This design was run with modified .lib files in place of the original ASAP7 PDK's. Gate delays, capacitances and power were changed (see the excerpt below), so these are not the results of the original ASAP7. The PDK's .lef, .gds and wire RC files are unchanged.

===== config.mk =====
export PLATFORM = asap7
export DESIGN_NAME = pin_entry_ctrl_flat
export DESIGN_NICKNAME = d
export VERILOG_FILES = /design/src/rtl/pin_entry_ctrl_if.sv /design/src/rtl/pin_entry_ctrl.sv /design/src/flat_wrapper.sv
export SDC_FILE = /design/constraint.sdc
export NUM_CORES = 1
export LEC_CHECK = 0
export ABC_AREA = 1
export BUFFER_PORTS_ARGS = -buffer_cell BUFx4_ASAP7_75t_R
export CAP_MARGIN = 10
export CORE_ASPECT_RATIO = 1.5
export CORE_MARGIN = 2
export CORE_UTILIZATION = 35
export CORNER = WC
export CTS_BUF_LIST = BUFx8_ASAP7_75t_R BUFx16f_ASAP7_75t_R
export CTS_CLUSTER_SIZE = 8
export DETAILED_ROUTE_END_ITERATION = 6
export GPL_ROUTABILITY_DRIVEN = 0
export HOLD_SLACK_MARGIN = 10.0
export PLACE_DENSITY = 0.52
export SLEW_MARGIN = 20
export SYNTH_ARGS = -nofsm -noshare
export SYNTH_HDL_FRONTEND = slang
export SYNTH_SLANG_ARGS = --single-unit
export WC_NLDM_LIB_FILES = /design/modified/asap7sc7p5t_AO_RVT_SS_nldm_211120.lib /design/modified/asap7sc7p5t_INVBUF_RVT_SS_nldm_220122.lib /design/modified/asap7sc7p5t_OA_RVT_SS_nldm_211120.lib /design/modified/asap7sc7p5t_SIMPLE_RVT_SS_nldm_211120.lib /design/modified/asap7sc7p5t_SEQ_RVT_SS_nldm_220123.lib

===== constraint.sdc =====
# times in ps, capacitances in fF
create_clock -name iCLK_50 -period 1075 [get_ports iCLK_50]
set_clock_uncertainty 20 [all_clocks]
set_input_delay 107.5 -clock iCLK_50 [delete_from_list [all_inputs] [get_ports iCLK_50]]
set_output_delay 107.5 -clock iCLK_50 [all_outputs]
set_load 5 [all_outputs]

===== src/rtl/pin_entry_ctrl_if.sv =====
// Key-event input and lock/echo output bundle for the PIN-entry controller.
// The key source drives the master side; the controller is the slave.
interface pin_entry_ctrl_if;
  logic       iKEY_VALID;
  logic [3:0] iKEY_CODE;
  logic       oUNLOCK;
  logic       oERR;
  logic       oALARM;
  logic       oPROG_DONE;
  logic [3:0] oDIGIT_CNT;
  logic       oECHO_VALID;
  logic [7:0] oECHO_CHAR;
  logic       oECHO_CLR;

  modport master (
    output iKEY_VALID, iKEY_CODE,
    input  oUNLOCK, oERR, oALARM, oPROG_DONE, oDIGIT_CNT,
           oECHO_VALID, oECHO_CHAR, oECHO_CLR
  );

  modport slave (
    input  iKEY_VALID, iKEY_CODE,
    output oUNLOCK, oERR, oALARM, oPROG_DONE, oDIGIT_CNT,
           oECHO_VALID, oECHO_CHAR, oECHO_CLR
  );
endinterface


===== src/rtl/pin_entry_ctrl.sv =====
// Keypad PIN-entry controller: collects digits, checks against the stored PIN and
// sequences unlock, error, lockout and PIN reprogramming with cycle timers.
//   state   | meaning
//   IDLE    | waiting for the first digit
//   ENTRY   | collecting digits of a PIN attempt
//   CHECK   | one-cycle compare against the stored PIN
//   OPEN    | lock released; '*' enters reprogramming
//   PROG    | collecting a new PIN
//   FAIL    | wrong-PIN indication
//   LOCKOUT | too many failures, keys ignored
module pin_entry_ctrl #(
  parameter int                     PIN_LEN     = 4,
  parameter logic [4*PIN_LEN-1:0]   DEFAULT_PIN = 16'h1234,
  parameter int unsigned            TIMEOUT_CYC = 150000000,
  parameter int unsigned            UNLOCK_CYC  = 150000000,
  parameter int unsigned            ERR_CYC     = 50000000,
  parameter int unsigned            LOCK_CYC    = 500000000,
  parameter int                     MAX_FAIL    = 3
) (
  input  logic          iCLK_50,
  input  logic          iRST,
  pin_entry_ctrl_if.slave bus
);

  localparam int          BUF_W       = 4 * PIN_LEN;
  localparam logic [3:0]  LEN         = 4'(PIN_LEN);
  localparam logic [3:0]  FAIL_MAX    = 4'(MAX_FAIL);
  localparam logic [31:0] TMO_LAST    = TIMEOUT_CYC - 1;
  localparam logic [31:0] UNLOCK_LAST = UNLOCK_CYC - 1;
  localparam logic [31:0] ERR_LAST    = ERR_CYC - 1;
  localparam logic [31:0] LOCK_LAST   = LOCK_CYC - 1;

  typedef enum logic [2:0] {
    S_IDLE, S_ENTRY, S_CHECK, S_OPEN, S_PROG, S_FAIL, S_LOCKOUT
  } state_t;

  state_t             r_state, w_state_nxt;
  logic [BUF_W-1:0]   r_buf, w_buf_nxt, r_pin, w_pin_nxt, w_buf_shift;
  logic [3:0]         r_cnt, w_cnt_nxt, r_fail, w_fail_nxt, w_fail_inc;
  logic [31:0]        r_timer, w_timer_nxt;
  logic               r_unlock, r_err, r_alarm, r_prog_done, r_echo_valid, r_echo_clr;
  logic [7:0]         r_echo_char, w_echo_char;
  logic               w_prog_done, w_echo_valid, w_echo_clr;
  logic [3:0]         w_code;
  logic               w_is_digit, w_is_enter, w_is_clr, w_tmo, w_match;

  assign w_code      = bus.iKEY_CODE;
  assign w_is_digit  = bus.iKEY_VALID && (w_code <= 4'd9);
  assign w_is_enter  = bus.iKEY_VALID && (w_code == 4'hA);
  assign w_is_clr    = bus.iKEY_VALID && (w_code == 4'hB);
  assign w_tmo       = (r_timer == TMO_LAST);
  assign w_buf_shift = (r_buf << 4) | BUF_W'(w_code);
  assign w_match     = (r_cnt == LEN) && (r_buf == r_pin);
  assign w_fail_inc  = r_fail + 4'd1;

  always_comb begin
    w_state_nxt  = r_state;
    w_buf_nxt    = r_buf;
    w_cnt_nxt    = r_cnt;
    w_fail_nxt   = r_fail;
    w_pin_nxt    = r_pin;
    w_timer_nxt  = r_timer + 32'd1;
    w_echo_valid = 1'b0;
    w_echo_char  = 8'h00;
    w_echo_clr   = 1'b0;
    w_prog_done  = 1'b0;
    case (r_state)
      S_IDLE: begin
        w_timer_nxt = '0;
        if (w_is_digit) begin
          w_buf_nxt    = BUF_W'(w_code);
          w_cnt_nxt    = 4'd1;
          w_echo_valid = 1'b1;
          w_echo_char  = 8'h2A;
          w_state_nxt  = S_ENTRY;
        end
      end
      S_ENTRY, S_PROG: begin
        // A key arriving on the expiry cycle wins over the timeout.
        if (w_is_digit) begin
          w_timer_nxt = '0;
          if (r_cnt < LEN) begin
            w_buf_nxt    = w_buf_shift;
            w_cnt_nxt    = r_cnt + 4'd1;
            w_echo_valid = 1'b1;
            w_echo_char  = (r_state == S_PROG) ? (8'h30 + {4'h0, w_code}) : 8'h2A;
          end
        end else if (w_is_clr) begin
          w_timer_nxt = '0;
          w_buf_nxt   = '0;
          w_cnt_nxt   = '0;
          w_echo_clr  = 1'b1;
          if (r_state == S_ENTRY) w_state_nxt = S_IDLE;
        end else if (w_is_enter) begin
          w_timer_nxt = '0;
          if (r_state == S_ENTRY) begin
            w_state_nxt = S_CHECK;
          end else begin
            if (r_cnt == LEN) begin
              w_pin_nxt   = r_buf;
              w_prog_done = 1'b1;
            end
            w_buf_nxt   = '0;
            w_cnt_nxt   = '0;
            w_state_nxt = S_IDLE;
          end
        end else if (w_tmo) begin
          w_buf_nxt   = '0;
          w_cnt_nxt   = '0;
          w_echo_clr  = 1'b1;
          w_state_nxt = S_IDLE;
        end
      end
      S_CHECK: begin
        w_buf_nxt = '0;
        w_cnt_nxt = '0;
        if (w_match) begin
          w_fail_nxt  = '0;
          w_state_nxt = S_OPEN;
        end else begin
          w_fail_nxt  = w_fail_inc;
          w_state_nxt = (w_fail_inc == FAIL_MAX) ? S_LOCKOUT : S_FAIL;
        end
      end
      S_OPEN: begin
        if (w_is_clr) w_state_nxt = S_PROG;
        else if (r_timer == UNLOCK_LAST) w_state_nxt = S_IDLE;
      end
      S_FAIL: begin
        if (r_timer == ERR_LAST) w_state_nxt = S_IDLE;
      end
      S_LOCKOUT: begin
        if (r_timer == LOCK_LAST) begin
          w_fail_nxt  = '0;
          w_state_nxt = S_IDLE;
        end
      end
      default: w_state_nxt = S_IDLE;
    endcase
    if (w_state_nxt != r_state) w_timer_nxt = '0;
  end

  // Level outputs are registered decodes of the next state so they rise with it.
  always_ff @(posedge iCLK_50 or posedge iRST) begin
    if (iRST) begin
      r_state      <= S_IDLE;
      r_buf        <= '0;
      r_cnt        <= '0;
      r_fail       <= '0;
      r_timer      <= '0;
      r_pin        <= DEFAULT_PIN;
      r_unlock     <= 1'b0;
      r_err        <= 1'b0;
      r_alarm      <= 1'b0;
      r_prog_done  <= 1'b0;
      r_echo_valid <= 1'b0;
      r_echo_char  <= 8'h00;
      r_echo_clr   <= 1'b0;
    end else begin
      r_state      <= w_state_nxt;
      r_buf        <= w_buf_nxt;
      r_cnt        <= w_cnt_nxt;
      r_fail       <= w_fail_nxt;
      r_timer      <= w_timer_nxt;
      r_pin        <= w_pin_nxt;
      r_unlock     <= (w_state_nxt == S_OPEN);
      r_err        <= (w_state_nxt == S_FAIL);
      r_alarm      <= (w_state_nxt == S_LOCKOUT);
      r_prog_done  <= w_prog_done;
      r_echo_valid <= w_echo_valid;
      r_echo_char  <= w_echo_char;
      r_echo_clr   <= w_echo_clr;
    end
  end

  assign bus.oUNLOCK     = r_unlock;
  assign bus.oERR        = r_err;
  assign bus.oALARM      = r_alarm;
  assign bus.oPROG_DONE  = r_prog_done;
  assign bus.oDIGIT_CNT  = r_cnt;
  assign bus.oECHO_VALID = r_echo_valid;
  assign bus.oECHO_CHAR  = r_echo_char;
  assign bus.oECHO_CLR   = r_echo_clr;

endmodule


===== src/flat_wrapper.sv =====
// flat-port wrapper written by rule: the top's interface ports become plain ports
module pin_entry_ctrl_flat 
#(
  parameter int                     PIN_LEN     = 4,
  parameter logic [4*PIN_LEN-1:0]   DEFAULT_PIN = 16'h1234,
  parameter int unsigned            TIMEOUT_CYC = 150000000,
  parameter int unsigned            UNLOCK_CYC  = 150000000,
  parameter int unsigned            ERR_CYC     = 50000000,
  parameter int unsigned            LOCK_CYC    = 500000000,
  parameter int                     MAX_FAIL    = 3
)
  (iCLK_50, iRST, bus_iKEY_VALID, bus_iKEY_CODE, bus_oUNLOCK, bus_oERR, bus_oALARM, bus_oPROG_DONE, bus_oDIGIT_CNT, bus_oECHO_VALID, bus_oECHO_CHAR, bus_oECHO_CLR);
  pin_entry_ctrl_if bus_i ();
  input  logic iCLK_50;
  input  logic iRST;
  input wire logic [$bits(bus_i.iKEY_VALID)-1:0] bus_iKEY_VALID;
  input wire logic [$bits(bus_i.iKEY_CODE)-1:0] bus_iKEY_CODE;
  output wire logic [$bits(bus_i.oUNLOCK)-1:0] bus_oUNLOCK;
  output wire logic [$bits(bus_i.oERR)-1:0] bus_oERR;
  output wire logic [$bits(bus_i.oALARM)-1:0] bus_oALARM;
  output wire logic [$bits(bus_i.oPROG_DONE)-1:0] bus_oPROG_DONE;
  output wire logic [$bits(bus_i.oDIGIT_CNT)-1:0] bus_oDIGIT_CNT;
  output wire logic [$bits(bus_i.oECHO_VALID)-1:0] bus_oECHO_VALID;
  output wire logic [$bits(bus_i.oECHO_CHAR)-1:0] bus_oECHO_CHAR;
  output wire logic [$bits(bus_i.oECHO_CLR)-1:0] bus_oECHO_CLR;
  assign bus_i.iKEY_VALID = bus_iKEY_VALID;
  assign bus_i.iKEY_CODE = bus_iKEY_CODE;
  assign bus_oUNLOCK = bus_i.oUNLOCK;
  assign bus_oERR = bus_i.oERR;
  assign bus_oALARM = bus_i.oALARM;
  assign bus_oPROG_DONE = bus_i.oPROG_DONE;
  assign bus_oDIGIT_CNT = bus_i.oDIGIT_CNT;
  assign bus_oECHO_VALID = bus_i.oECHO_VALID;
  assign bus_oECHO_CHAR = bus_i.oECHO_CHAR;
  assign bus_oECHO_CLR = bus_i.oECHO_CLR;
  pin_entry_ctrl #(.PIN_LEN(PIN_LEN), .DEFAULT_PIN(DEFAULT_PIN), .TIMEOUT_CYC(TIMEOUT_CYC), .UNLOCK_CYC(UNLOCK_CYC), .ERR_CYC(ERR_CYC), .LOCK_CYC(LOCK_CYC), .MAX_FAIL(MAX_FAIL)) u_core (.iCLK_50(iCLK_50), .iRST(iRST), .bus(bus_i));
endmodule

===== asap7_excerpts/config.mk =====
# From asap7/config.mk (excerpt)
# A value set with ?= is a default, which the design's own settings replace.
export DONT_USE_CELLS          = *x1p*_ASAP7* *xp*_ASAP7*
export DONT_USE_CELLS          += SDF* ICG*
export IO_PLACER_H             ?= M4
export IO_PLACER_V             ?= M5
export MIN_ROUTING_LAYER       ?= M2
export MIN_CLK_ROUTING_LAYER   ?= M4
export MAX_ROUTING_LAYER       ?= M7

===== asap7_excerpts/tech.lef =====
# From asap7/lef/asap7_tech_1x_201209.lef (excerpt)
LAYER M1
  TYPE ROUTING ;
  DIRECTION VERTICAL ;
  PITCH 0.036 ;
  WIDTH 0.018 ;
END M1
LAYER M2
  TYPE ROUTING ;
  DIRECTION HORIZONTAL ;
  WIDTH 0.018 ;
  PITCH 0.045 0.036 ;
END M2
LAYER M3
  TYPE ROUTING ;
  DIRECTION VERTICAL ;
  PITCH 0.036 ;
  WIDTH 0.018 ;
END M3
LAYER M4
  TYPE ROUTING ;
  DIRECTION HORIZONTAL ;
  PITCH 0.048 ;
  WIDTH 0.024 ;
END M4
LAYER M5
  TYPE ROUTING ;
  DIRECTION VERTICAL ;
  PITCH 0.048 ;
  WIDTH 0.024 ;
END M5
LAYER M6
  TYPE ROUTING ;
  DIRECTION HORIZONTAL ;
  PITCH 0.064 ;
  WIDTH 0.032 ;
END M6
LAYER M7
  TYPE ROUTING ;
  DIRECTION VERTICAL ;
  PITCH 0.064 ;
  WIDTH 0.032 ;
  TYPE ROUTING ;
  DIRECTION VERTICAL ;
END M7
# From asap7/lef/asap7sc7p5t_28_R_1x_220121a.lef (excerpt)
SITE asap7sc7p5t
  CLASS CORE ;
  SIZE 0.054 BY 0.270 ;
END asap7sc7p5t

===== asap7_excerpts/setRC.tcl =====
# From asap7/setRC.tcl (excerpt)
# kohm/um and fF/um, for estimates until the routed wires are extracted.
set_layer_rc -layer M2 -resistance 4.62311E-02 -capacitance 1.84542E-01
set_layer_rc -layer M3 -resistance 3.63251E-02 -capacitance 1.53955E-01
set_layer_rc -layer M4 -resistance 2.03083E-02 -capacitance 1.89434E-01
set_layer_rc -layer M5 -resistance 1.93005E-02 -capacitance 1.71593E-01
set_layer_rc -layer M6 -resistance 1.18619E-02 -capacitance 1.76146E-01
set_layer_rc -layer M7 -resistance 1.25311E-02 -capacitance 1.47030E-01
set_wire_rc -signal -resistance 3.23151E-02 -capacitance 1.73323E-01
set_wire_rc -clock -resistance 5.13971E-02 -capacitance 1.44549E-01

===== asap7_excerpts/modified/cells.lib =====
/* modified .lib: these are not the original PDK's values */
/* Excerpt of the modified library that the flow read. Cells: for some kinds of gate, the type with
   the most total area after synthesis of run 1. It also covers part of the worst setup path after
   layout of run 1. Delay tables are given for some arcs of that path, cut to the rows and columns
   near its slews and loads. Further tables are examples, with their first few index points only.
   Units and nominal conditions, the same in each file, are given once. Other cells, attributes and
   tables are omitted. */
/* /design/modified/asap7sc7p5t_AO_RVT_SS_nldm_211120.lib (modified) */
library (asap7sc7p5t_AO_RVT_SS_nldm_211120) {
  delay_model : table_lookup;
  capacitive_load_unit (1,ff);
  leakage_power_unit : "1pW";
  time_unit : "1ps";
  voltage_unit : "1V";
  nom_voltage : 0.63;
  lu_table_template (delay_template_7x7_x1) {
    variable_1 : input_net_transition;
    variable_2 : total_output_net_capacitance;
  }
  cell (AO21x1_ASAP7_75t_R) {
    area : 0.08748;
    leakage_power () {
      value : 2680.56;
    }
    pin (Y) {
      direction : output;
      function : "(A1 * A2) + (B)";
      max_capacitance : 46.08;
    }
    pin (A1) {
      direction : input;
      capacitance : 0.627697;
      rise_capacitance : 0.627697;
      fall_capacitance : 0.618613;
    }
    pin (A2) {
      direction : input;
      capacitance : 0.644467;
      rise_capacitance : 0.644177;
      fall_capacitance : 0.644467;
    }
    pin (B) {
      direction : input;
      capacitance : 0.645552;
      rise_capacitance : 0.640916;
      fall_capacitance : 0.645552;
    }
  }
  cell (AOI21x1_ASAP7_75t_R) {
    area : 0.11664;
    pin (Y) {
      direction : output;
      function : "(!A1 * !B) + (!A2 * !B)";
      max_capacitance : 23.04;
      timing () {
        related_pin : "A2";
        timing_sense : negative_unate;
        timing_type : combinational;
        cell_rise (delay_template_7x7_x1) {
          index_1 ("10, 20");
          index_2 ("2.88, 5.76, 11.52");
          values ( \
            "34.8694, 56.0402, 98.2912", \
            "37.9102, 59.1032, 101.36" \
          );
        }
      }
    }
    pin (A1) {
      direction : input;
      capacitance : 1.25593;
      rise_capacitance : 1.24539;
      fall_capacitance : 1.25593;
    }
    pin (A2) {
      direction : input;
      capacitance : 1.08013;
      rise_capacitance : 1.08013;
      fall_capacitance : 1.07739;
    }
    pin (B) {
      direction : input;
      capacitance : 1.30095;
      rise_capacitance : 1.30095;
      fall_capacitance : 1.29837;
    }
  }
}
/* /design/modified/asap7sc7p5t_INVBUF_RVT_SS_nldm_220122.lib (modified) */
library (asap7sc7p5t_INVBUF_RVT_SS_nldm_211120) {
  lu_table_template (delay_template_7x7_x1) {
    variable_1 : input_net_transition;
    variable_2 : total_output_net_capacitance;
  }
  cell (BUFx2_ASAP7_75t_R) {
    area : 0.0729;
    leakage_power () {
      value : 1885.9;
    }
    pin (Y) {
      direction : output;
      function : "A";
      max_capacitance : 92.16;
      timing () {
        related_pin : "A";
        timing_sense : positive_unate;
        timing_type : combinational;
        cell_rise (delay_template_7x7_x1) {
          index_1 ("160, 320");
          index_2 ("5.76, 11.52, 23.04");
          values ( \
            "94.2016, 117.388, 162.751", \
            "119.114, 141.994, 187.397" \
          );
        }
      }
    }
    pin (A) {
      direction : input;
      capacitance : 0.59767;
      rise_capacitance : 0.59767;
      fall_capacitance : 0.597522;
    }
  }
  cell (INVx1_ASAP7_75t_R) {
    area : 0.04374;
    leakage_power () {
      value : 855.661;
    }
    pin (Y) {
      direction : output;
      function : "!A";
      max_capacitance : 46.08;
      timing () {
        related_pin : "A";
        timing_sense : negative_unate;
        timing_type : combinational;
        cell_rise (delay_template_7x7_x1) {
          index_1 ("5, 10, 20");
          index_2 ("0.72, 1.44, 2.88");
          values ( \
            "9.93603, 14.6233, 23.8787", \
            "11.7055, 16.4251, 25.6911", \
            "15.21, 20.0288, 29.3156" \
          );
        }
      }
    }
    pin (A) {
      direction : input;
      capacitance : 0.833423;
      rise_capacitance : 0.833423;
      fall_capacitance : 0.832481;
    }
  }
}
/* /design/modified/asap7sc7p5t_OA_RVT_SS_nldm_211120.lib (modified) */
library (asap7sc7p5t_OA_RVT_SS_nldm_211120) {
  lu_table_template (delay_template_7x7_x1) {
    variable_1 : input_net_transition;
    variable_2 : total_output_net_capacitance;
  }
  power_lut_template (power_template_7x7_x1) {
    variable_1 : input_transition_time;
    variable_2 : total_output_net_capacitance;
  }
  cell (OAI21x1_ASAP7_75t_R) {
    area : 0.11664;
    leakage_power () {
      value : 1622.83;
    }
    pin (Y) {
      direction : output;
      function : "(!A1 * !A2) + (!B)";
      max_capacitance : 46.08;
      timing () {
        related_pin : "A2";
        timing_sense : negative_unate;
        timing_type : combinational;
        cell_fall (delay_template_7x7_x1) {
          index_1 ("80, 160, 320");
          index_2 ("1.44, 2.88");
          values ( \
            "34.3826, 44.2604", \
            "45.3877, 58.5475", \
            "60.0558, 78.1823" \
          );
        }
      }
      internal_power () {
        related_pin : "B";
        when : "(!A1 * A2)";
        rise_power (power_template_7x7_x1) {
          index_1 ("5, 10, 20");
          index_2 ("0.72, 1.44");
          values ( \
            "0.21606, 0.218763", \
            "0.212219, 0.214917", \
            "0.20704, 0.210674" \
          );
        }
      }
    }
    pin (A1) {
      direction : input;
      capacitance : 1.2853;
      rise_capacitance : 1.2853;
      fall_capacitance : 1.2731;
    }
    pin (A2) {
      direction : input;
      capacitance : 1.09296;
      rise_capacitance : 1.09296;
      fall_capacitance : 1.09062;
    }
    pin (B) {
      direction : input;
      capacitance : 1.45945;
      rise_capacitance : 1.4583;
      fall_capacitance : 1.45945;
    }
  }
}
/* /design/modified/asap7sc7p5t_SIMPLE_RVT_SS_nldm_211120.lib (modified) */
library (asap7sc7p5t_SIMPLE_RVT_SS_nldm_211120) {
  lu_table_template (delay_template_7x7_x1) {
    variable_1 : input_net_transition;
    variable_2 : total_output_net_capacitance;
  }
  power_lut_template (power_template_7x7_x1) {
    variable_1 : input_transition_time;
    variable_2 : total_output_net_capacitance;
  }
  cell (AND2x2_ASAP7_75t_R) {
    area : 0.08748;
    leakage_power () {
      value : 2032.61;
    }
    pin (Y) {
      direction : output;
      function : "(A * B)";
      max_capacitance : 92.16;
      internal_power () {
        related_pin : "B";
        rise_power (power_template_7x7_x1) {
          index_1 ("5, 10, 20");
          index_2 ("1.44, 2.88, 5.76");
          values ( \
            "0.152733, 0.159388, 0.165298", \
            "0.150865, 0.157079, 0.163151", \
            "0.146959, 0.152714, 0.158447" \
          );
        }
      }
    }
    pin (A) {
      direction : input;
      capacitance : 0.55937;
      rise_capacitance : 0.55937;
      fall_capacitance : 0.546442;
    }
    pin (B) {
      direction : input;
      capacitance : 0.612985;
      rise_capacitance : 0.61236;
      fall_capacitance : 0.612985;
    }
  }
  cell (AND2x4_ASAP7_75t_R) {
    area : 0.1458;
    pin (Y) {
      direction : output;
      function : "(A * B)";
      max_capacitance : 184.32;
      timing () {
        related_pin : "A";
        timing_sense : positive_unate;
        timing_type : combinational;
        cell_fall (delay_template_7x7_x1) {
          index_1 ("40, 80, 160");
          index_2 ("2.88, 5.76");
          values ( \
            "39.5194, 43.9578", \
            "50.8164, 55.4998", \
            "65.961, 71.1259" \
          );
        }
      }
    }
    pin (A) {
      direction : input;
      capacitance : 1.19102;
      rise_capacitance : 1.19102;
      fall_capacitance : 1.16658;
    }
    pin (B) {
      direction : input;
      capacitance : 1.14359;
      rise_capacitance : 1.14292;
      fall_capacitance : 1.14359;
    }
  }
  cell (NAND2x1_ASAP7_75t_R) {
    area : 0.08748;
    leakage_power () {
      value : 1213.68;
    }
    pin (Y) {
      direction : output;
      function : "(!A) + (!B)";
      max_capacitance : 46.08;
    }
    pin (A) {
      direction : input;
      capacitance : 1.20237;
      rise_capacitance : 1.20237;
      fall_capacitance : 1.16015;
    }
    pin (B) {
      direction : input;
      capacitance : 1.20178;
      rise_capacitance : 1.20166;
      fall_capacitance : 1.20178;
    }
  }
  cell (NAND3x2_ASAP7_75t_R) {
    area : 0.2916;
    pin (Y) {
      direction : output;
      function : "(!A) + (!B) + (!C)";
      max_capacitance : 92.16;
      timing () {
        related_pin : "A";
        timing_sense : negative_unate;
        timing_type : combinational;
        cell_rise (delay_template_7x7_x1) {
          index_1 ("20, 40, 80");
          index_2 ("11.52, 23.04");
          values ( \
            "65.285, 110.73", \
            "74.0153, 119.31", \
            "91.7706, 136.911" \
          );
        }
      }
    }
    pin (A) {
      direction : input;
      capacitance : 3.20741;
      rise_capacitance : 3.20345;
      fall_capacitance : 3.20741;
    }
    pin (B) {
      direction : input;
      capacitance : 3.13205;
      rise_capacitance : 3.13205;
      fall_capacitance : 3.019;
    }
    pin (C) {
      direction : input;
      capacitance : 2.86815;
      rise_capacitance : 2.86815;
      fall_capacitance : 2.73459;
    }
  }
  cell (NOR2x1_ASAP7_75t_R) {
    area : 0.08748;
    leakage_power () {
      value : 2218.15;
    }
    pin (Y) {
      direction : output;
      function : "(!A * !B)";
      max_capacitance : 46.08;
      timing () {
        related_pin : "A";
        timing_sense : negative_unate;
        timing_type : combinational;
        cell_fall (delay_template_7x7_x1) {
          index_1 ("40, 80");
          index_2 ("1.44, 2.88, 5.76, 11.52");
          values ( \
            "34.5808, 43.8714, 60.8349, 95.0258", \
            "47.4345, 60.0195, 79.937, 113.884" \
          );
        }
      }
    }
    pin (A) {
      direction : input;
      capacitance : 1.24107;
      rise_capacitance : 1.20528;
      fall_capacitance : 1.24107;
    }
    pin (B) {
      direction : input;
      capacitance : 1.26146;
      rise_capacitance : 1.26146;
      fall_capacitance : 1.25919;
    }
  }
  cell (OR3x1_ASAP7_75t_R) {
    area : 0.08748;
    leakage_power () {
      value : 1309.9;
    }
    pin (Y) {
      direction : output;
      function : "(A) + (B) + (C)";
      max_capacitance : 46.08;
      timing () {
        related_pin : "A";
        timing_sense : positive_unate;
        timing_type : combinational;
        cell_rise (delay_template_7x7_x1) {
          index_1 ("5, 10, 20");
          index_2 ("0.72, 1.44, 2.88");
          values ( \
            "23.2935, 29.1945, 40.5022", \
            "25.4052, 31.3352, 42.6962", \
            "29.6164, 35.5151, 46.7469" \
          );
        }
      }
    }
    pin (A) {
      direction : input;
      capacitance : 0.631556;
      rise_capacitance : 0.631556;
      fall_capacitance : 0.630705;
    }
    pin (B) {
      direction : input;
      capacitance : 0.587538;
      rise_capacitance : 0.579955;
      fall_capacitance : 0.587538;
    }
    pin (C) {
      direction : input;
      capacitance : 0.588138;
      rise_capacitance : 0.577863;
      fall_capacitance : 0.588138;
    }
  }
  cell (TIEHIx1_ASAP7_75t_R) {
    area : 0.04374;
    leakage_power () {
      value : 0.891531;
    }
    pin (H) {
      direction : output;
      function : "1";
    }
  }
  cell (XNOR2x2_ASAP7_75t_R) {
    area : 0.16038;
    leakage_power () {
      value : 4132.75;
    }
    pin (Y) {
      direction : output;
      function : "(A * B) + (!A * !B)";
      max_capacitance : 92.16;
      timing () {
        related_pin : "A";
        timing_sense : positive_unate;
        timing_type : combinational;
        when : "B";
        cell_rise (delay_template_7x7_x1) {
          index_1 ("5, 10, 20");
          index_2 ("1.44, 2.88, 5.76");
          values ( \
            "37.382, 44.2809, 56.201", \
            "38.9334, 45.8347, 57.7559", \
            "41.9911, 48.8797, 60.8046" \
          );
        }
      }
    }
    pin (A) {
      direction : input;
      capacitance : 1.09165;
      rise_capacitance : 1.09067;
      fall_capacitance : 1.09165;
    }
    pin (B) {
      direction : input;
      capacitance : 1.03914;
      rise_capacitance : 1.03914;
      fall_capacitance : 0.936114;
    }
  }
}
/* /design/modified/asap7sc7p5t_SEQ_RVT_SS_nldm_220123.lib (modified) */
library (asap7sc7p5t_SEQ_RVT_SS_nldm_220123) {
  lu_table_template (delay_template_7x7) {
    variable_1 : input_net_transition;
    variable_2 : total_output_net_capacitance;
  }
  power_lut_template (passive_power_template_7x1) {
    variable_1 : input_transition_time;
  }
  cell (DFFASRHQNx1_ASAP7_75t_R) {
    area : 0.37908;
    leakage_power () {
      value : 4324.74;
    }
    pin (QN) {
      direction : output;
      function : "IQN";
      max_capacitance : 46.08;
      timing () {
        related_pin : "CLK";
        timing_sense : non_unate;
        timing_type : rising_edge;
        cell_rise (delay_template_7x7) {
          index_1 ("20, 40");
          index_2 ("1.44, 2.88, 5.76, 11.52");
          values ( \
            "66.8435, 76.9537, 93.6893, 122.783", \
            "72.0349, 82.143, 98.8845, 128.025" \
          );
        }
      }
    }
    pin (CLK) {
      direction : input;
      capacitance : 0.546817;
      rise_capacitance : 0.546817;
      fall_capacitance : 0.546079;
      internal_power () {
        when : "(!D * !RESETN * !SETN * !QN)";
        rise_power (passive_power_template_7x1) {
          index_1 ("5, 10, 20");
          values ( \
            "0.197409, 0.195947, 0.193632" \
          );
        }
      }
    }
    pin (D) {
      direction : input;
      capacitance : 0.665042;
      rise_capacitance : 0.665042;
      fall_capacitance : 0.657333;
    }
    pin (RESETN) {
      direction : input;
      capacitance : 0.887072;
      rise_capacitance : 0.887072;
      fall_capacitance : 0.883343;
    }
    pin (SETN) {
      direction : input;
      capacitance : 1.29328;
      rise_capacitance : 1.29328;
      fall_capacitance : 1.29263;
    }
    ff (IQN,IQNN) {
      clear : "!SETN";
      clocked_on : "CLK";
      next_state : "!D";
      preset : "!RESETN";
    }
  }
}

Results with the modified .lib:
Cells and area after synthesis of run 1, for the excerpt's cell types --
Cells by type:
- DFFASRHQNx1 | count 86, total area 32.601 um^2
- AND2x2 | count 57, total area 4.986 um^2
- OAI21x1 | count 32, total area 3.732 um^2
- NOR2x1 | count 39, total area 3.412 um^2
- XNOR2x2 | count 18, total area 2.887 um^2
- INVx1 | count 62, total area 2.712 um^2
- AO21x1 | count 27, total area 2.362 um^2
- NAND2x1 | count 24, total area 2.100 um^2
- OR3x1 | count 19, total area 1.662 um^2
- AOI21x1 | count 14, total area 1.633 um^2
- BUFx2 | count 15, total area 1.094 um^2
- AND2x4 | count 3, total area 0.437 um^2
- NAND3x2 | count 1, total area 0.292 um^2
- TIEHIx1 | count 1, total area 0.044 um^2
- types not in the excerpt (24) | count 153, total area 16.723 um^2
- total | count 551, total area 76.676 um^2

Cell delays on the worst setup path of the routed design of run 1 --
Loads are pin plus wire capacitance. Wire resistance can move a delay away from a plain table lookup.
Launch: path kind reg-to-reg, launch clock arrival 104.4 ps
Arcs:
- DFFASRHQNx1 | pins CLK->QN, transitions rise->rise, wire delay to the input 0.0 ps, input transition 37.2 ps, output load 4.22 fF, arc delay 89.0 ps
- NOR2x1 | pins A->Y, transitions rise->fall, wire delay to the input 0.5 ps, input transition 62.3 ps, output load 4.44 fF, arc delay 62.8 ps
- AND2x2 | pins A->Y, transitions fall->fall, wire delay to the input 0.5 ps, input transition 75.0 ps, output load 0.65 fF, arc delay 48.2 ps
- AND2x2 | pins B->Y, transitions fall->fall, wire delay to the input 0.0 ps, input transition 13.4 ps, output load 2.24 fF, arc delay 32.5 ps
- AND2x2 | pins A->Y, transitions fall->fall, wire delay to the input 0.3 ps, input transition 18.9 ps, output load 1.20 fF, arc delay 32.3 ps
- AOI21x1 | pins A2->Y, transitions fall->rise, wire delay to the input 0.1 ps, input transition 13.5 ps, output load 5.06 fF, arc delay 51.8 ps
- OAI21x1 | pins A2->Y, transitions rise->fall, wire delay to the input 0.3 ps, input transition 104.1 ps, output load 2.64 fF, arc delay 46.7 ps
- AND2x4 | pins A->Y, transitions fall->fall, wire delay to the input 0.2 ps, input transition 54.1 ps, output load 5.74 fF, arc delay 47.5 ps
- NAND3x2 | pins A->Y, transitions fall->rise, wire delay to the input 0.9 ps, input transition 22.8 ps, output load 18.30 fF, arc delay 89.9 ps
- BUFx2 | pins A->Y, transitions rise->rise, wire delay to the input 8.2 ps, input transition 198.8 ps, output load 11.21 fF, arc delay 121.3 ps
- AND4x2 | pins A->Y, transitions rise->rise, wire delay to the input 2.2 ps, input transition 112.0 ps, output load 0.88 fF, arc delay 69.5 ps
At the end point: arrival time 809.2 ps, data required time 1136.0 ps, slack 326.8 ps

Results with the modified .lib:
==> impl_metrics.yaml, run 1 <==
sta:
  period_share_pct: 69.6
  setup_violations: 0
  hold_violations: 0
  rsz0062_at_grt: "no"
  tightest_slew_ps: 216
  finalSetupTns_ps: 0
  fin_crit_ps: 748
  clock.fmax_mhz: 1340
  relSlewSlack_pct: 32.6
  drv_slew: 0
floorplan:
  std_cell_rows: 66
  die_area_um2: 356
  ioPinCount: 25
  initial_core_util_pct: 35.9
  chipHeight_um: 22.1
  die-width_um: 16.1
  fp.coreArea_um2: 214
yosys:
  syn-cell-area_um2: 76.7
  syn-instance-count: 551
  synth_top_area_share_pct: 42.5
  synth_top_area_cell: "DFFASRHQNx1"
  ys_warn_count: 1
  synthTopCellsByArea: "DFFASRHQNx1, AND2x2, AND3x1, AND4x1, OAI21x1"
  yosysUniqueCellTypes: 38
  avgSynthCellArea_um2: 0.139
  seq_area_frac_synth_pct: 42.5
  ys_ff_latch: 86
route:
  vias_per_cell: 6.56
  detail-route-antenna-nets: 0
  post_drt_wl_per_cell_um: 2.04
  drtPass1Iterations: 2
  dr.first_iter.drc_count: 137
  vias: 5215
  drc: 0
  drt_wl_total_um: 1620
setup_path:
  cp.depth: 10
  endpoint_kind: "register"
  cp_data_arrival_time_ps: 809
  critPathMostFrequentCell: "AND2x2"
  criticalPathCategory: "register to register"
  crit_start: "u_core.r_timer[4]$_DFF_PP0_"
  crit_end: "u_core.r_timer[9]$_DFF_PP0_"
  crit_buf_inv: 1
  required_ps: 1136
  crit_path_start_kind: "register"
  cpPeakStageDelay_ps: 121
  critPathTopFamily: "simple AND/OR/NAND/NOR gates"
  worst-path-max-fanout: 20
  worstReg2RegStart: "u_core.r_timer[4]$_DFF_PP0_"
  r2r_end: "u_core.r_timer[9]$_DFF_PP0_"
  crit_chain: "NOR2x1 -> AND2x2 -> AND2x2 -> AND2x2 -> AOI21x1 -> OAI21x1 -> AND2x4 -> NAND3x2 -> BUFx2 -> AND4x2"
  reg2reg_depth: 10
  reg2reg_slack_ps: 327
  cpMaxStageDelayCell: "BUFx2"
clocking:
  cts-root-buf: "BUFx8"
  clock_sinks: 86
  clk_pin_slew_ps: 39
  clockBufferDepth: 2
  numCtsBuffers: 9
  cts_max_level: 3
  clk_latency_ps: 107
  cts_tree: "built"
  cts_hold_buffers: 0
  cts_setup_buffers: 0
  cts-resized-gates: 0
pwr:
  peakVddDrop_v: 0.00153
  power_density_nw_per_um2: 3280
  p_leak_uw: 1.01
placed_design:
  dp_hpwl_um: 1220
  dp_cells: 777
  numPortBuffers: 22
finish:
  drive_gt1_share_pct: 24.6
  layout_common_cells: "DFFASRHQNx1, TIEHIx1, INVx1"
  final_cells: 795
  diodes: 0
  nets: 665
  area_growth_pct: 14.9
run:
  max_cap_viol_count: 0
global_route:
  grt_pass1_vias: 4967
  grt_max_degree: 55
  grt_pass1_wl_um: 2580
  grt_use_total_pct: 5.58
  overflow: 0
min_path:
  min_path_type: "primary input to asynchronous set/reset pin"
outcome:
  status: "finished, final reports clean"
-- how the worst min path moves through the flow --
stage / cells past startpoint / to / start / slack, ps
2_1_floorplan: 1 / u_core.r_pin[5]$_DFFE_PP1P_ / u_core.r_pin[5]$_DFFE_PP1P_ / 51
3_3_place_gp: 1 / u_core.r_pin[9]$_DFFE_PP1P_ / u_core.r_pin[9]$_DFFE_PP1P_ / 53
3_5_place_dp: 1 / u_core.r_pin[10]$_DFFE_PP0P_ / u_core.r_pin[10]$_DFFE_PP0P_ / 54
4_1_cts: 2 / u_core.bus.oECHO_CHAR[2]$_DFF_PP0_ / bus_iKEY_CODE[2] / 39
5_1_grt: 2 / u_core.r_pin[14]$_DFFE_PP0P_ / iRST / 36
6_report: 2 / u_core.r_pin[14]$_DFFE_PP0P_ / iRST / 35
-- through the flow --
step	hold WS (ps)	total power [uW]	setup WS, ps	instance area (um2)	utilization (%)
4_1_cts	38.8	290	329	87.5	41.0
2_1_floorplan	51.1	218	316	80.4	-
3_3_place_gp	53.1	229	295	85.1	39.8
5_1_grt	35.9	301	297	88.1	41.2
6_report	34.7	289	327	88.1	41.2
3_5_place_dp	54.3	230	293	85.1	39.8
-- registers in the layout, summed over array words and instances (netlist names), 3 cells and up --
register / cells
u_core.r_timer: 32
u_core.r_buf: 16
u_core.r_pin: 16
u_core.bus.oECHO_CHAR: 5
u_core.bus.oDIGIT_CNT: 4
u_core.r_fail: 4
u_core.r_state: 3
-- routing by layer --
| layer | part of all wire, % | routed length [um] | vias to the layer above | GRT usage [%] |
|---|---|---|---|---|
| M4 | 3.8 | 62 | 30 | 1.17 |
| M1 | - | - | 1981 | - |
| M7 | 0 | 0 | - | 0 |
| M2 | 37 | 591 | 3037 | 11.0 |
| M3 | 58 | 943 | 167 | 13.2 |
| M6 | 0 | 0 | 0 | 0 |
| M5 | 1.3 | 21 | 0 | 1.20 |
-- worst register-to-register path, stage delays in order, from the launching register on --
cell and delay, ps:
DFFASRHQNx1 89, NOR2x1 63, AND2x2 49, AND2x2 32, AND2x2 33, AOI21x1 52
OAI21x1 47, AND2x4 48, NAND3x2 91, BUFx2 130, AND4x2 72
-- cell usage after synthesis (all sizes together) --
cell        n
DFFASRHQN  86
INV        67
AND2       60
AND3       49
AND4       44
NOR2       41
OAI21      32
AO21       27
NAND2      25
BUF        23
OR3        19
XNOR2      18
AOI21      14
OA21       14
OAI22      14
NAND3       4
AOI211      3
XOR2        3
AND5        2
NOR3        2
AO32        1
OR2         1
TIEHI       1
TIELO       1
-- logic make-up (layout without fill, tap and decap cells) --
kind of cell	count (synthesis)	in the layout	share of synthesized area, %
AOI/OAI and AO/OA	105	105	15.4
xor gates and xnor gates	21	21	4.39
buffers and inverters	90	116	6.83
DFF	86	86	42.5
other	2	88	0.114
and+or+nand+nor	247	247	30.7
-- final cells by class --
type | count | area, um2
fillers | 1076 | 126
multi-input cells | 373 | 38.8
flip-flops and latches | 86 | 32.6
well taps | 132 | 3.85
tie cells | 88 | 3.85
repair buffers | 33 | 3.53
inverters | 67 | 3.11
clock buffers | 9 | 1.57
clock inverters | 7 | 0.846
-- where the power goes --
group          switching [uW]  internal, uW  leakage, uW
sequential               14.9          61.7        0.196
combinational             102          48.7        0.773
clock                    35.9          24.6       0.0423
total                     153           135         1.01
Power figures use the tool's default switching activity.
==> inputs of run 2 (changes only) <==
==> constraint.sdc (replaced) <==
# times in ps, capacitances in fF
create_clock -name iCLK_50 -period 700 [get_ports iCLK_50]
set_clock_uncertainty 20 [all_clocks]
set_input_delay 70 -clock iCLK_50 [delete_from_list [all_inputs] [get_ports iCLK_50]]
set_output_delay 70 -clock iCLK_50 [all_outputs]
set_load 5 [all_outputs]
Results with the modified .lib:
==> impl_metrics.yaml, run 2 (same netlist as run 1, synthesis figures left out) <==
sta:
  drv_slew: 0
  timing.hold.ws_ps: 21.2
  finalSetupTns_ps: 0
  relSlewSlack_pct: 28.8
  setup_violations: 0
  tightest_slew_ps: 228
  period_share_pct: 89.9
  clock.fmax_mhz: 1590
  hold_violations: 0
  rsz0062_at_grt: "no"
  fin_crit_ps: 630
route:
  post_drt_wl_per_cell_um: 2.01
  drc: 0
  wl_m3_um: 912
  wl_m2_um: 601
  dr.first_iter.drc_count: 145
  route.m4.wl_um: 60
  vias: 5227
  drtPass1Iterations: 3
  detail-route-antenna-nets: 0
  drt_wl_total_um: 1610
  vias_per_cell: 6.53
outcome:
  status: "finished, final reports clean"
setup_path:
  critPathMostFrequentCell: "AND2x2"
  crit_buf_inv: 1
  cpMaxStageDelayCell: "DFFASRHQNx1"
  cpPeakStageDelay_ps: 88
  crit_path_start_kind: "register"
  crit_chain: "NOR2x1 -> AND2x2 -> AND2x2 -> AND2x2 -> AOI21x1 -> OAI21x1 -> AND2x4 -> NAND3x2 -> BUFx6f -> AND4x2"
  critPathTopFamily: "simple AND/OR/NAND/NOR gates"
  criticalPathCategory: "register to register"
  worst-path-max-fanout: 32
  required_ps: 761
  cp_data_arrival_time_ps: 691
  endpoint_kind: "register"
global_route:
  overflow: 0
  grt_max_degree: 57
  grt_use_total_pct: 5.64
  grt_pass1_wl_um: 2610
  grt_pass1_vias: 5111
clocking:
  cts_hold_buffers: 2
  cts_max_level: 3
  cts-root-buf: "BUFx8"
  numCtsBuffers: 9
  clockBufferDepth: 2
  clk_latency_ps: 106
  cts_setup_buffers: 0
  clock_sinks: 86
  cts-resized-gates: 0
  cts_tree: "built"
  clk_pin_slew_ps: 36
placed_design:
  numPortBuffers: 22
  placed_cell_area_um2: 85.6
  dp_hpwl_um: 1190
floorplan:
  std_cell_rows: 66
  initial_core_util_pct: 35.9
  die_area_um2: 356
  ioPinCount: 25
  chipHeight_um: 22.1
  die-width_um: 16.1
  fp.coreArea_um2: 214
finish:
  diodes: 0
  nFillCells: 1094
  multi_input_area_um2: 38.8
  regMostFlops: "u_core.r_timer"
  drive_gt1_share_pct: 25.1
  nets: 671
  area_growth_pct: 16.4
  largest_reg_flops: 32
  stdcell_area_um2: 89.2
  reg_top3: "u_core.r_timer x32, u_core.r_buf x16, u_core.r_pin x16"
  seq_area_um2: 32.6
  layout_common_cells: "DFFASRHQNx1, TIEHIx1, INVx1"
min_path:
  min_path_type: "primary input to register"
pwr:
  peakVddDrop_v: 0.00282
  p_leak_uw: 1.04
  power_density_nw_per_um2: 5240
run:
  max_cap_viol_count: 0
-- run 2: cell count changes in the layout (fill, tap and decap cells not counted), sizes merged --
cell / before / now
CKINVDC: 1 / 0
INV: 73 / 71
BUF: 42 / 51
-- run 2: worst paths after layout --
path	startpoint	end	slack [ps]	cells after the start
worst min-delay path	bus_iKEY_CODE[3]	u_core.bus.oECHO_CHAR[3]$_DFF_PP0_	21	2
worst max register to register	u_core.r_timer[4]$_DFF_PP0_	u_core.r_timer[12]$_DFF_PP0_	70	10
min in group asynchronous	iRST	u_core.r_pin[15]$_DFFE_PP0P_	21	3
max in group asynchronous	iRST	u_core.r_timer[8]$_DFF_PP0_	428	5
worst min register to register	u_core.r_pin[11]$_DFFE_PP0P_	u_core.r_pin[11]$_DFFE_PP0P_	53	1
worst max-delay path	u_core.r_timer[4]$_DFF_PP0_	u_core.r_timer[12]$_DFF_PP0_	70	10
-- run 2: layout make-up --
type,instances,share of cell area [%]
clock buffers,12,2.84
clock inverters,4,0.360
inverters,67,3.48
multi-input cells,373,43.4
flip-flops and latches,86,36.5
well taps,132,4.31
tie cells,88,4.31
repair buffers,39,4.71
-- run 2: worst reg2reg max path: stages, from the launching register on --
cell and delay, ps:
DFFASRHQNx1 88, NOR2x1 63, AND2x2 49, AND2x2 32, AND2x2 32, AOI21x1 52, OAI21x1 47, AND2x4 47
NAND3x2 25, BUFx6f 75, AND4x2 77
-- run 2: per-stage QoR --
step | cells | worst slack, ps | power (uW) | utilization [%]
final | 801 | 70.4 | 468 | 41.8
after global routing | 801 | 47.0 | 486 | 41.8
after CTS | 798 | 71.2 | 470 | 41.5
after detailed placement | 780 | 70.5 | 360 | 40.0
after global placement | 780 | 73.4 | 359 | 40.0
after floorplan | 637 | 123 | 334 | -
-- run 2: routing by layer --
| metal | vias to the layer above | track usage, % | share of wire (%) |
|---|---|---|---|
| M1 | 1993 | - | - |
| M2 | 3035 | 11.2 | 37 |
| M3 | 171 | 13.1 | 57 |
| M4 | 28 | 1.06 | 3.7 |
| M5 | 0 | 1.61 | 2.4 |
| M6 | 0 | 0 | 0 |
| M7 | - | 0 | 0 |
-- run 2: power breakdown --
group	internal [uW]	switching, uW	leakage, uW
registers	94.8	23.2	0.196
logic	80.2	158	0.787
clock network	58.4	52.0	0.0569
==> inputs of run 3 (changes only) <==
--- a/config.mk
+++ b/config.mk
@@ -10,14 +10,13 @@
 export CAP_MARGIN = 10
 export CORE_ASPECT_RATIO = 1.5
 export CORE_MARGIN = 2
-export CORE_UTILIZATION = 35
+export CORE_UTILIZATION = 45
 export CORNER = WC
 export CTS_BUF_LIST = BUFx8_ASAP7_75t_R BUFx16f_ASAP7_75t_R
 export CTS_CLUSTER_SIZE = 8
 export DETAILED_ROUTE_END_ITERATION = 6
 export GPL_ROUTABILITY_DRIVEN = 0
 export HOLD_SLACK_MARGIN = 10.0
-export PLACE_DENSITY = 0.52
 export SLEW_MARGIN = 20
 export SYNTH_ARGS = -nofsm -noshare
 export SYNTH_HDL_FRONTEND = slang
Results with the modified .lib:
==> impl_metrics.yaml, run 3 (same netlist as run 1, synthesis figures left out) <==
pwr:
  pwr-share-clk_pct: 20.7
  combinationalPowerShare_pct: 53.1
  swShare_pct: 51.7
  netSwitchingPower_uw: 232
  peakVddDrop_v: 0.00391
  fin_total_pwr_uw: 449
  p_seq_share_pct: 26.2
  p_leak_uw: 1.02
  power_density_nw_per_um2: 5090
  internal_power_uw: 216
clocking:
  cts_tree: "built"
  clk_latency_ps: 105
  clockBufferDepth: 2
  clk_pin_slew_ps: 39
  numCtsBuffers: 9
  clock_sinks: 86
  cts-root-buf: "BUFx8"
  cts-resized-gates: 0
  cts_setup_buffers: 0
  cts_max_level: 3
  cts_hold_buffers: 2
sta:
  period_share_pct: 91.6
  relSlewSlack_pct: 37.7
  hold_violations: 0
  clock.fmax_mhz: 1560
  rsz0062_at_grt: "no"
  drv_slew: 0
  finalSetupTns_ps: 0
  fin_crit_ps: 641
  tightest_slew_ps: 199
  setup_violations: 0
route:
  vias_per_cell: 6.59
  detail-route-antenna-nets: 0
  dr.first_iter.drc_count: 113
  drc: 0
  drtPass1Iterations: 3
  drt_wl_total_um: 1540
  post_drt_wl_per_cell_um: 1.95
  vias: 5189
global_route:
  grt_use_m3_pct: 14.7
  grt_pass1_vias: 4877
  grtUsagem2_pct: 13.5
  grt_max_degree: 58
  m4_usage_pct: 1.30
  overflow: 0
  grt_pass1_wl_um: 2510
  busiest_layer: "M3"
  grt_use_total_pct: 6.43
finish:
  drive_gt1_share_pct: 25.5
  nets: 673
  area_growth_pct: 15.0
  diodes: 0
  regMostFlops: "u_core.r_timer"
  largest_reg_flops: 32
  reg_top3: "u_core.r_timer x32, u_core.r_buf x16, u_core.r_pin x16"
  layout_common_cells: "DFFASRHQNx1, TIEHIx1, INVx1"
  nFillCells: 924
placed_design:
  numPortBuffers: 22
  dp_hpwl_um: 1140
setup_path:
  cpPeakStageDelay_ps: 89
  crit_chain: "NOR2x1 -> AND2x2 -> AND2x2 -> AND2x2 -> AOI21x1 -> OAI21x1 -> AND2x4 -> NAND3x2 -> BUFx6f -> AND4x2"
  critPathMostFrequentCell: "AND2x2"
  criticalPathCategory: "register to register"
  cpMaxStageDelayCell: "DFFASRHQNx1"
  crit_path_start_kind: "register"
  cp_data_arrival_time_ps: 701
  worst-path-max-fanout: 32
  endpoint_kind: "register"
  required_ps: 760
floorplan:
  std_cell_rows: 58
  initial_core_util_pct: 46.3
  fp.coreArea_um2: 166
  die_area_um2: 293
  ioPinCount: 25
  chipHeight_um: 20.0
  die-width_um: 14.7
outcome:
  status: "finished, final reports clean"
run:
  max_cap_viol_count: 0
min_path:
  min_path_type: "primary input to register"
run 3: through the flow:
step / instance area (um2) / hold slack, ps / std cells / utilization, % / setup slack (ps)
floorplan: 80.5 / 51.1 / 637 / - / 123
global placement: 85.1 / 53.0 / 766 / 51.4 / 76.7
detailed placement: 85.1 / 53.8 / 766 / 51.4 / 68.6
CTS: 87.5 / 16.4 / 784 / 52.8 / 64.0
global route: 88.2 / 13.9 / 787 / 53.2 / 43.7
finish: 88.2 / 16.6 / 787 / 53.2 / 58.8
run 3: final cells by class:
class | count | area [um2] | share of cell area, %
sequential | 86 | 32.6 | 37.0
tap | 116 | 3.38 | 3.84
timing repair buffer | 41 | 4.23 | 4.79
clock buffer | 10 | 1.75 | 1.98
multi-input combinational | 373 | 38.8 | 43.9
inverter | 67 | 3.11 | 3.52
tie | 88 | 3.85 | 4.37
clock inverter | 6 | 0.510 | 0.579
run 3: worst max-delay path: cells and delay by family, from the launching register on:
| family | cells | cell delay, ps |
|---|---|---|
| buffers and inverters | 1 | 72 |
| AO/OA/AOI/OAI | 2 | 99 |
| flip-flops | 1 | 89 |
| AND/OR/NAND/NOR | 7 | 319 |
run 3: power by group through the flow:
stage / combinational, uW / sequential, uW / clock [uW]
after floorplan: 219 / 115 / 0
after global placement: 237 / 120 / 0
after detailed placement: 238 / 120 / 0
after CTS: 239 / 118 / 94.3
after global routing: 249 / 119 / 98.1
final: 238 / 118 / 93.1
run 3: path summary, 6_finish.rpt:
kind                            cells past startpoint  slack [ps]                         start                                 end
worst min-delay path                                2          17              bus_iKEY_CODE[1]  u_core.bus.oECHO_CHAR[1]$_DFF_PP0_
min in group asynchronous                           3          26                          iRST        u_core.r_pin[14]$_DFFE_PP0P_
max in group asynchronous                           5         413                          iRST         u_core.r_timer[0]$_DFF_PP0_
worst max register to register                     10          59   u_core.r_timer[4]$_DFF_PP0_        u_core.r_timer[12]$_DFF_PP0_
worst min register to register                      1          53  u_core.r_pin[13]$_DFFE_PP0P_        u_core.r_pin[13]$_DFFE_PP0P_
worst max-delay path                               10          59   u_core.r_timer[4]$_DFF_PP0_        u_core.r_timer[12]$_DFF_PP0_
run 3: layer usage:
metal | up-vias | part of all wire (%) | routed length (um)
M1 | 1997 | - | -
M3 | 193 | 57 | 879
M7 | - | 0 | 0
M4 | 28 | 5.0 | 77
M2 | 2971 | 36 | 556
M6 | 0 | 0 | 0
M5 | 0 | 1.6 | 25
